File: src/rtl/ila_pkg.sv
// Shared types and defaults for the internal logic analyzer blocks.
package ila_pkg;

    localparam int ILA_READOUT_WORD_WIDTH = 32;

    typedef enum logic [2:0] {
        IDLE,
        HEADER,
        FETCH,
        WAIT,
        SEND
    } ila_readout_state_t;

    typedef struct packed {
        logic busy;
        logic done;
        logic last;
    } ila_status_t;

endpackage

File: src/rtl/ila_word_serializer.sv
// Holds one captured sample and hands it out one stream word at a time, least-significant word first.
module ila_word_serializer #(
    parameter int SAMPLE_WIDTH = 64,
    parameter int WORD_WIDTH   = 32
) (
    input  logic                    clk,
    input  logic                    rst_n,
    input  logic                    load,
    input  logic                    advance,
    input  logic [SAMPLE_WIDTH-1:0] sample_in,
    output logic [WORD_WIDTH-1:0]   first_word,
    output logic [WORD_WIDTH-1:0]   next_word,
    output logic                    last_word,
    output logic                    next_last
);

    localparam int WORDS_PER_SMP = (SAMPLE_WIDTH + WORD_WIDTH - 1) / WORD_WIDTH;
    localparam int PAD_WIDTH     = WORDS_PER_SMP * WORD_WIDTH;
    localparam int IDX_BITS      = (WORDS_PER_SMP > 1) ? $clog2(WORDS_PER_SMP) : 1;

    logic [PAD_WIDTH-1:0] padded_in;
    logic [PAD_WIDTH-1:0] sample_reg;
    logic [IDX_BITS-1:0]  word_idx;

    assign padded_in = PAD_WIDTH'(sample_in);

    // sample_reg keeps only the words not yet sent, shifted down so the next one sits at the bottom
    always_ff @(posedge clk or negedge rst_n) begin
        if (!rst_n) begin
            sample_reg <= '0;
            word_idx   <= '0;
        end else if (load) begin
            sample_reg <= padded_in >> WORD_WIDTH;
            word_idx   <= '0;
        end else if (advance && !last_word) begin
            sample_reg <= sample_reg >> WORD_WIDTH;
            word_idx   <= word_idx + 1'b1;
        end
    end

    assign first_word = padded_in[WORD_WIDTH-1:0];
    assign next_word  = sample_reg[WORD_WIDTH-1:0];
    assign last_word  = (int'(word_idx) == WORDS_PER_SMP - 1);
    assign next_last  = (int'(word_idx) == WORDS_PER_SMP - 2);

endmodule

File: src/rtl/ila_readout_engine.sv
// Streams a completed capture buffer out oldest sample first, preceded by a header word carrying the trigger offset.
module ila_readout_engine
    import ila_pkg::*;
#(
    parameter int  DEPTH        = 1024,
    parameter int  SAMPLE_WIDTH = 64,
    parameter int  WORD_WIDTH   = ILA_READOUT_WORD_WIDTH,
    localparam int ADDR_BITS    = (DEPTH > 1) ? $clog2(DEPTH) : 1
) (
    input  logic                    clk,
    input  logic                    rst_n,
    input  logic                    start,
    input  logic                    abort,
    input  logic [ADDR_BITS-1:0]    base_ptr,
    input  logic [ADDR_BITS-1:0]    trig_offset,
    output logic                    mem_rd_en,
    output logic [ADDR_BITS-1:0]    mem_rd_addr,
    input  logic [SAMPLE_WIDTH-1:0] mem_rd_data,
    output logic                    out_valid,
    input  logic                    out_ready,
    output logic [WORD_WIDTH-1:0]   out_data,
    output logic                    out_last,
    output logic                    busy,
    output logic                    done
);

    localparam int WORDS_PER_SMP = (SAMPLE_WIDTH + WORD_WIDTH - 1) / WORD_WIDTH;
    localparam logic [ADDR_BITS-1:0] LAST_IDX = ADDR_BITS'(DEPTH - 1);

    ila_readout_state_t    state;
    logic [ADDR_BITS-1:0]  base_q;
    logic [ADDR_BITS-1:0]  sample_idx;
    logic                  load;
    logic                  advance;
    logic [WORD_WIDTH-1:0] first_word;
    logic [WORD_WIDTH-1:0] next_word;
    logic                  last_word;
    logic                  next_last;

    assign load    = (state == WAIT);
    assign advance = (state == SEND) && out_ready && !abort;

    ila_word_serializer #(
        .SAMPLE_WIDTH (SAMPLE_WIDTH),
        .WORD_WIDTH   (WORD_WIDTH)
    ) u_serializer (
        .clk        (clk),
        .rst_n      (rst_n),
        .load       (load),
        .advance    (advance),
        .sample_in  (mem_rd_data),
        .first_word (first_word),
        .next_word  (next_word),
        .last_word  (last_word),
        .next_last  (next_last)
    );

    // abort is checked ahead of the case so it beats any handshake in the same cycle
    always_ff @(posedge clk or negedge rst_n) begin
        if (!rst_n) begin
            state       <= IDLE;
            base_q      <= '0;
            sample_idx  <= '0;
            mem_rd_en   <= 1'b0;
            mem_rd_addr <= '0;
            out_valid   <= 1'b0;
            out_data    <= '0;
            out_last    <= 1'b0;
            busy        <= 1'b0;
            done        <= 1'b0;
        end else begin
            mem_rd_en <= 1'b0;
            done      <= 1'b0;
            if (abort && state != IDLE) begin
                state     <= IDLE;
                out_valid <= 1'b0;
                out_last  <= 1'b0;
                busy      <= 1'b0;
            end else begin
                case (state)
                    IDLE: begin
                        if (start && !abort) begin
                            base_q     <= base_ptr;
                            sample_idx <= '0;
                            out_data   <= WORD_WIDTH'(trig_offset);
                            out_valid  <= 1'b1;
                            out_last   <= 1'b0;
                            busy       <= 1'b1;
                            state      <= HEADER;
                        end
                    end
                    HEADER: begin
                        if (out_ready) begin
                            out_valid   <= 1'b0;
                            mem_rd_en   <= 1'b1;
                            mem_rd_addr <= base_q + sample_idx;
                            state       <= FETCH;
                        end
                    end
                    FETCH: state <= WAIT;
                    WAIT: begin
                        out_data  <= first_word;
                        out_valid <= 1'b1;
                        out_last  <= (WORDS_PER_SMP == 1) && (sample_idx == LAST_IDX);
                        state     <= SEND;
                    end
                    SEND: begin
                        if (out_ready) begin
                            if (!last_word) begin
                                out_data <= next_word;
                                out_last <= next_last && (sample_idx == LAST_IDX);
                            end else if (sample_idx == LAST_IDX) begin
                                out_valid <= 1'b0;
                                out_last  <= 1'b0;
                                busy      <= 1'b0;
                                done      <= 1'b1;
                                state     <= IDLE;
                            end else begin
                                out_valid   <= 1'b0;
                                sample_idx  <= sample_idx + 1'b1;
                                mem_rd_en   <= 1'b1;
                                mem_rd_addr <= base_q + sample_idx + 1'b1;
                                state       <= FETCH;
                            end
                        end
                    end
                    default: state <= IDLE;
                endcase
            end
        end
    end

endmodule

File: config.mk
export PLATFORM = asap7
export DESIGN_NAME = ila_readout_engine
export DESIGN_NICKNAME = d
export VERILOG_FILES = /design/src/rtl/ila_pkg.sv /design/src/rtl/ila_word_serializer.sv /design/src/rtl/ila_readout_engine.sv
export SDC_FILE = /design/constraint.sdc
export NUM_CORES = 1
export LEC_CHECK = 0
export BUFFER_PORTS_ARGS = -buffer_cell BUFx2_ASAP7_75t_R
export CAP_MARGIN = 20
export CORE_MARGIN = 0.75
export CORE_UTILIZATION = 57
export CORNER = BC
export CTS_BUF_LIST = BUFx8_ASAP7_75t_R
export DETAILED_ROUTE_END_ITERATION = 6
export GPL_ROUTABILITY_DRIVEN = 0
export PLACE_DENSITY = 0.88
export SLEW_MARGIN = 10
export SYNTH_ARGS = -nofsm -noshare
export SYNTH_HDL_FRONTEND = slang
export SYNTH_SLANG_ARGS = --single-unit
File: constraint.sdc
# times in ps, capacitances in fF
create_clock -name clk -period 350 [get_ports clk]
set_input_delay 35 -clock clk [delete_from_list [all_inputs] [get_ports clk]]
set_output_delay 35 -clock clk [all_outputs]
set_load 1 [all_outputs]
# After elaboration in Yosys (flattened, before gate mapping)
# Index checks and enable logic that the tools add are counted.
[word_totals]
output_inout_bits = 47
regBits = 135
memories = 0
mem_bits_ro = 0
ramBits = 0
latchBits = 0
word_cells = 112
[classes]
multipliers = 0
n_div = 0
add_sub_neg = 4
order_cmp = 0
n_shift = 0
reduce_logical = 25
eq_ne = 17
muxes = 52
bitwise_logic = 2
[op_table]
columns = ["op", "n"]
rows = [
  ["$mux W64", 2],
  ["$mux W32", 3],
  ["$pmux W32 S3", 1],
  ["$mux W10", 8],
  ["$pmux W10 S2", 2],
  ["$mux W1", 25],
  ["$add A10 B1 Y10 const B", 2],
  ["$mux W3", 5],
  ["$pmux W3 S5", 1],
  ["$reduce_and A5 Y1", 3],
  ["$reduce_and A6 Y1", 2],
  ["$add A10 B10 Y10", 1],
  ["$eq A10 B10 Y1 const B", 1],
  ["$ne A2 B2 Y1 const B", 5],
  ["$reduce_bool A3 Y1", 3],
  ["$reduce_and A4 Y1", 2],
  ["$eq A3 B2 Y1 const B", 2],
  ["$logic_and A1 B1 Y1", 6],
  ["$ne A3 B1 Y1 const B", 2],
  ["$ne A3 B3 Y1 const B", 2],
  ["$reduce_bool A2 Y1", 3],
  ["$reduce_bool A5 Y1", 1],
  ["$ne A4 B4 Y1 const B", 1],
  ["$pmux W1 S2", 2],
  ["13 further kinds", 15],
]

# Depth between registers and ports, before layout
# Gate-level depths: netlist of run 1.
[logic_depth]
word_depth = 6
ltp_mapped = 10
ltp_nobuf = 9

# Hierarchy
# From an unflattened synthesis of run 1, not the netlist that was laid out.
[unflattened]
cells_unflattened = 668
area_unflattened_um2 = 93.822
[modules_own_cells]
columns = ["module", "instances", "cells_each", "area_each_um2"]
rows = [
  ["ila_readout_engine", 1, 492, 68.555],
  ["ila_word_serializer", 1, 176, 25.267],
]

# Worst setup path before layout of run 1
# OpenSTA, ideal clock, no wires.
[synth_timing]
path_kind = "register to register"
start = "reg sample_idx[0]"
end = "reg mem_rd_addr[8]"
n_path_buf = 1
arrival_ps = 271.0
required_ps = 335.0
path_stages_with_launch = 11
path_slack_ps = 64.0
path_cell_list = "DFFASRHQNx1 -> BUFx6f -> NOR2x1 -> FAx1 -> MAJx2 -> MAJx2 -> XNOR2x1 -> OR5x2 -> OR5x1 -> XNOR2x2 -> AOI21x1"
[synth_via]
elab_chain_cells = 6
[synth_rtl]
columns = ["item", "line", "source"]
rows = [
  ["from (decl)", "ila_readout_engine.sv:32", "logic [ADDR_BITS-1:0] sample_idx;"],
  ["from (signal assigned)", "ila_readout_engine.sv:120", "sample_idx <= sample_idx + 1'b1;"],
  ["$add A10 B10 Y10", "ila_readout_engine.sv:96, ila_readout_engine.sv:122", ""],
  ["$add A10 B1 Y10", "ila_readout_engine.sv:122", "mem_rd_addr <= base_q + sample_idx + 1'b1;"],
  ["$mux W10", "ila_readout_engine.sv:112", "end else if (sample_idx == LAST_IDX) begin"],
  ["$mux W10", "ila_readout_engine.sv:109", "if (!last_word) begin"],
  ["$mux W10", "ila_readout_engine.sv:108", "if (out_ready) begin"],
  ["$pmux W10 S2", "ila_readout_engine.sv:80", "case (state)"],
  ["to (signal assigned)", "ila_readout_engine.sv:96", "mem_rd_addr <= base_q + sample_idx;"],
  ["to (signal assigned)", "ila_readout_engine.sv:122", ""],
  ["to (decl)", "ila_readout_engine.sv:17", "output logic [ADDR_BITS-1:0] mem_rd_addr,"],
]
# Parallel ways exist; a longest one is shown, timed or not. The select of a mux whose other input is x is not followed.
# A chain may end at the register's enable or synchronous reset.

# Worst setup path in the final report of run 1
[layout_timing]
start = "reg state[2]"
end = "reg u_serializer.sample_reg[1]"
[layout_via]
elab_chain_cells = 5
[layout_rtl]
columns = ["item", "line", "source"]
rows = [
  ["from (decl)", "ila_readout_engine.sv:30", "ila_readout_state_t state;"],
  ["from (signal assigned)", "ila_readout_engine.sv:61", "state <= IDLE;"],
  ["from (signal assigned)", "ila_readout_engine.sv:75", "state <= IDLE;"],
  ["from (signal assigned)", "ila_readout_engine.sv:89", "state <= HEADER;"],
  ["$eq A3 B3 Y1", "ila_readout_engine.sv:41", "assign advance = (state == SEND) && out_ready && !abort;"],
  ["$logic_and A1 B1 Y1 (2 in a row)", "ila_readout_engine.sv:41", ""],
  ["$logic_and A1 B1 Y1", "ila_word_serializer.sv:35", "end else if (advance && !last_word) begin"],
  ["$reduce_bool A2 Y1 (no source line)", "--", ""],
  ["to (signal assigned)", "ila_word_serializer.sv:33", "sample_reg <= padded_in >> WORD_WIDTH;"],
  ["to (signal assigned)", "ila_word_serializer.sv:36", "sample_reg <= sample_reg >> WORD_WIDTH;"],
  ["to (decl)", "ila_word_serializer.sv:22", "logic [PAD_WIDTH-1:0] sample_reg;"],
]
# Parallel ways exist; a longest one is shown, timed or not.

==> out/results.ini, run 1 <==
[global_route]
grt_pass1_vias = 5712
use_m2_pct = 26.3
grt_busiest_layer = M2
grt_pass1_wl_microns = 2670
grtUsageTotal_pct = 11.3
grt_use_m4_pct = 3.16
grt_start_max_net_pins = 104
overflow = 0
grt_use_m3_pct = 22.7

[timing]
min_period_ps = 310
slew_violations = 0
setup_ws_ps = 40.2
skew_ps = 3.14
finalSetupViolCount = 0
hold_viol = 0
fin_crit_sh_pct = 88.5
worst_pin_slew_ps = 254
rsz0062_at_grt = false
maxSlewHeadroom_pct = 20.6
finalSetupTns_ps = 0
fmax_ghz = 3.23

[yosys]
synth-warning-count = 1
async_reset_ff_share_pct = 100
synthFlopType = DFFASRHQNx1
yosysUniqueCellTypes = 41
synth.top_cell.area_share_pct = 46.8
ys_seq_area_share_pct = 46.8
synth_area_per_cell_sq_um = 0.146
synth_area_sq_um = 83.4
yosys-top-cells-area = DFFASRHQNx1 47%, OA21x2 6.6%, AO22x1 5.2%
syn_inst = 570
ys_ff_latch = 103
synth_area_leader_cell = DFFASRHQNx1

[detailed_routing]
drc_errors = 0
vias_per_cell = 7.10
dr.pass1.iters = 4
final_antenna_net_count = 0
wl_microns = 1690
drtIter0Drc = 236
num_vias = 6216
wl_per_cell_microns = 1.92

[clock_network]
path_clk_slew_ps = 15
cts_tree = built
cts.sinks = 103
clock-root-buffer = BUFx8
cts_buffer_depth = 2
cts_buffers = 9
hold_buffers = 0
post_cts_resized = 0
clk_latency_ps = 43
postCtsSetupBuffers = 0
cts_max_level = 3

[placement]
dp_hpwl_microns = 1270
dpl_worst_slack_ps = 56.8
numPortBuffers = 135
dp_cells = 860

[finish]
fin_util_pct = 69.9
finalNonFillerCells = 876
syn_to_final_growth_pct = 20.0
drive_gt1_share_pct = 36.4
n_antenna_cell = 0
fill_cells = 686
layout_common_cells = 135 x BUFx2, 103 x DFFASRHQNx1, 103 x TIEHIx1, 93 x INVx1, 54 x OA21x2
final_common_cell = BUFx2
final_nets = 873

[pwr]
cellInternalPower_w = 0.00139
clockPowerShare_pct = 13.7
comb_power_share_pct = 48.5
p_sw_w = 0.000781
p_per_area_nw_per_um2 = 21700
p_seq_share_pct = 37.8
leakage_nw = 46.2
swShare_pct = 35.9
ir_drop_uv = 5010

[worst_setup_path]
cp_max_fo = 33
criticalPathCategory = reg2reg
critPathRequiredTime_ps = 387
cp.arrival_ps = 347
cp-start-kind = flip-flop
crit_path_top_delay_cell = AND2x2
cpPeakStageDelay_ps = 52
crit_chain = BUFx3, INVx1, AND2x2, AND4x1, NOR2x1, AO22x1
worst_setup_path_end_kind = flip-flop

[outcome]
status = finished, final reports clean

[min_path]
hp-class = in2async

[run]
timing.max_cap.violations = 0

[floorplan]
die_x_microns = 13.6
initial_utilization_pct = 58.3
die_h_microns = 13.6
core_area_sq_um = 143
ios = 136
dieArea_sq_um = 185
row_count = 44

## power by group through the flow
| stage | registers (W) | clock network [W] | logic [W] |
|---|---|---|---|
| after floorplan | 0.000775 | 0 | 0.000916 |
| after global placement | 0.000824 | 0 | 0.00103 |
| after detailed placement | 0.000830 | 0 | 0.00105 |
| after CTS | 0.000820 | 0.000298 | 0.00105 |
| after global routing | 0.000831 | 0.000311 | 0.00110 |
| final | 0.000820 | 0.000297 | 0.00105 |
## through the flow
step | hold slack [ps] | power [W] | area, sq um
CTS | 3.01 | 0.00217 | 100
floorplan | 18.1 | 0.00169 | 87.9
finish | 1.08 | 0.00217 | 100
detailed placement | 38.8 | 0.00188 | 97.4
global placement | 38.4 | 0.00186 | 97.4
global route | 1.67 | 0.00224 | 100
## metal layers
layer  wire length, microns  part of all wire [%]
M7                        0                     0
M6                        0                     0
M5                       82                   4.9
M4                      239                    14
M3                      822                    49
M2                      540                    32
## critical path: cells and delay by family, from the launching register on
kind	cells	cell delay, ps
buffers and inverters	2	62
AOI/OAI and AO/OA	1	43
DFF	1	40
and+or+nand+nor	3	138
## synth_stat cells (4+ instances only)
master         n
AND2x2        13
AND3x1        14
AO21x1        44
AO221x1       22
AO22x1        33
AO32x1        12
AOI21x1        4
BUFx2         33
BUFx6f         5
DFFASRHQNx1  103
INVx1         93
MAJx2          6
NAND2x1        9
NOR2x1        15
OA211x2        6
OA21x2        54
OAI21x1       15
OR2x2         24
OR3x1         16
OR4x1          4
XNOR2x2       15
## logic make-up (layout without fill, tap and decap cells)
group	Yosys count	count (layout)	share of synthesized area, %
XOR/XNOR	20	20	3.90
AO/OA/AOI/OAI	197	197	26.9
AND/OR/NAND/NOR	108	108	12.2
other	1	103	0.0524
buffers and inverters	134	250	8.98
flip-flops	103	103	46.8
adder cells (fa/ha/maj)	7	7	1.19
## layout make-up
class / count / area (sq um) / share of cell area, %
tie: 103 / 4.51 / 4.50
timing repair buffer: 140 / 10.3 / 10.3
multi-input combinational: 332 / 36.8 / 36.8
tap: 88 / 2.57 / 2.56
clock inverter: 7 / 1.08 / 1.08
clock buffer: 9 / 1.57 / 1.57
inverter: 94 / 4.13 / 4.12
sequential: 103 / 39.0 / 39.0
## worst paths after layout
check                                                start                                     end  slack, ps  cells after the start
worst max-delay path                  state[2]$_DFFE_PN0P_  u_serializer.sample_reg[1]$_DFFE_PN0P_         40                      6
worst min-delay path                                 rst_n                   base_q[9]$_DFFE_PN0P_          1                      2
worst max register to register        state[2]$_DFFE_PN0P_  u_serializer.sample_reg[1]$_DFFE_PN0P_         40                      6
worst min register to register  mem_rd_addr[6]$_DFFE_PN0P_              mem_rd_addr[6]$_DFFE_PN0P_         39                      1
max in group asynchronous                            rst_n              mem_rd_addr[6]$_DFFE_PN0P_        268                      2
min in group clk                           mem_rd_data[32]  u_serializer.sample_reg[0]$_DFFE_PN0P_          4                      2
Note: power is estimated with default switching activity, not from simulation.
==> inputs of run 2 (changes only) <==
Settings changed: REMOVE_ABC_BUFFERS set to 1.
==> run 2 against run 1 <==
  * Sequential power is essentially flat
  * Hold slack gained 2.2 ps
  * Via count shrank 1.3%
  * Clock skew grew 0.55 ps
  * Clock power grew 4%
  * Setup slack gained 9.2 ps
  * Count of clock-buffer cells in the layout is the same
  * Combinational power is essentially flat
  * Utilization grew 0.22 points
  * Wire length shrank 0.71%
  * Power grew 0.27%
==> out/results.ini, run 2 (synthesis results as in run 1) <==
[detailed_routing]
wl_per_cell_microns = 1.90
final_antenna_net_count = 0
wl_microns = 1670
drtIter0Drc = 138
vias_per_cell = 6.98
drc_errors = 0
dr.pass1.iters = 4
num_vias = 6137

[clock_network]
post_cts_resized = 0
cts_buffer_depth = 2
postCtsSetupBuffers = 0
cts_max_level = 3
path_clk_slew_ps = 17
cts.sinks = 103
hold_buffers = 0
clk_latency_ps = 43
cts_tree = built
clock-root-buffer = BUFx8
cts_buffers = 9

[global_route]
grtUsageTotal_pct = 11.2
grt_start_max_net_pins = 76
grt_pass1_wl_microns = 2650
grt_pass1_vias = 5827
overflow = 0

[worst_setup_path]
criticalPathCategory = reg2reg
cp-start-kind = flip-flop
cpPeakStageDelay_ps = 56
crit_path_top_delay_cell = DFFASRHQNx1
worst-path-buf-inv = 0
critPathTopFamily = simple AND/OR/NAND/NOR gates
worst_setup_path_end_kind = flip-flop
cp.arrival_ps = 328
critPathRequiredTime_ps = 378
crit_chain = NOR2x1, FAx1, MAJx2, MAJx2, XNOR2x1, OR5x2, OR5x1, XNOR2x2, AOI21x1
cp_max_fo = 5
cpMostUsedCell = MAJx2

[timing]
fin_hold_ws_ps = 3.26
fmax_ghz = 3.33
worst_pin_slew_ps = 153
finalSetupViolCount = 0
min_period_ps = 301
maxSlewHeadroom_pct = 52.3
fin_crit_sh_pct = 85.9
hold_viol = 0
skew_ps = 3.68
rsz0062_at_grt = false
setup_ws_ps = 49.4
slew_violations = 0

[min_path]
hp-class = in2reg

[floorplan]
core_area_sq_um = 143
dieArea_sq_um = 185
ios = 136
die_x_microns = 13.6
row_count = 44
die_h_microns = 13.6
initial_utilization_pct = 58.3

[placement]
numPortBuffers = 135
dp_hpwl_microns = 1230
dpl_worst_slack_ps = 55.9
placed_area_sq_um = 97.7

[finish]
fin_area_sq_um = 100
final_common_cell = BUFx2
n_antenna_cell = 0
drive_gt1_share_pct = 36.7
syn_to_final_growth_pct = 20.3
layout_common_cells = 135 x BUFx2, 103 x DFFASRHQNx1, 103 x TIEHIx1, 93 x INVx1, 54 x OA21x2
final_nets = 876

[run]
timing.max_cap.violations = 0

[pwr]
p_per_area_nw_per_um2 = 21700
ir_drop_uv = 4980
leakage_nw = 46.6
power_w = 0.00218

[outcome]
status = finished, final reports clean

## run 2: cell types whose count changed in the layout (fill, tap and decap cells not counted), sizes merged
| cell | before | now |
|---|---|---|
| BUF | 149 | 152 |
## run 2: worst paths after layout
| check | endpoint | slack [ps] | cells past startpoint | from |
|---|---|---|---|---|
| min | u_serializer.sample_reg[9]$_DFFE_PN0P_ | 3 | 2 | mem_rd_data[41] |
| min in group asynchronous | sample_idx[9]$_DFFE_PN0P_ | 4 | 1 | rst_n |
| max | mem_rd_addr[8]$_DFFE_PN0P_ | 49 | 9 | base_q[0]$_DFFE_PN0P_ |
| max reg2reg | mem_rd_addr[8]$_DFFE_PN0P_ | 49 | 9 | base_q[0]$_DFFE_PN0P_ |
| max in group asynchronous | state[2]$_DFFE_PN0P_ | 256 | 2 | rst_n |
| min reg2reg | mem_rd_addr[6]$_DFFE_PN0P_ | 38 | 1 | mem_rd_addr[6]$_DFFE_PN0P_ |
## run 2: cell type report
cell class | instances | area [sq um]
Fill cell | 738 | 42.7
Sequential cell | 103 | 39.0
Multi-Input combinational cell | 332 | 36.8
Timing Repair Buffer | 143 | 10.6
Tie cell | 103 | 4.51
Inverter | 94 | 4.13
Tap cell | 88 | 2.57
Clock buffer | 9 | 1.57
Clock inverter | 7 | 1.14
## run 2: power breakdown
group / internal, W / switching [W]
clock network: 0.000134 / 0.000174
registers: 0.000687 / 0.000130
logic: 0.000571 / 0.000482
total: 0.00139 / 0.000786
## run 2: per-layer routing
| layer | track usage (%) | up-vias | wire, microns |
|---|---|---|---|
| M2 | 24.8 | 3266 | 527 |
| M6 | 0 | 0 | 0 |
| M7 | 0 | - | 0 |
| M3 | 23.7 | 491 | 862 |
| M5 | 3.93 | 0 | 84 |
| M4 | 2.45 | 97 | 199 |
| M1 | - | 2283 | - |
## run 2: through the flow
stage / std cells / setup TNS [ps] / util (%)
2_1_floorplan: 632 / -78.4 / -
3_3_place_gp: 863 / 0 / 68.3
3_5_place_dp: 863 / 0 / 68.3
4_1_cts: 879 / 0 / 70.2
5_1_grt: 879 / 0 / 70.2
6_report: 879 / 0 / 70.2
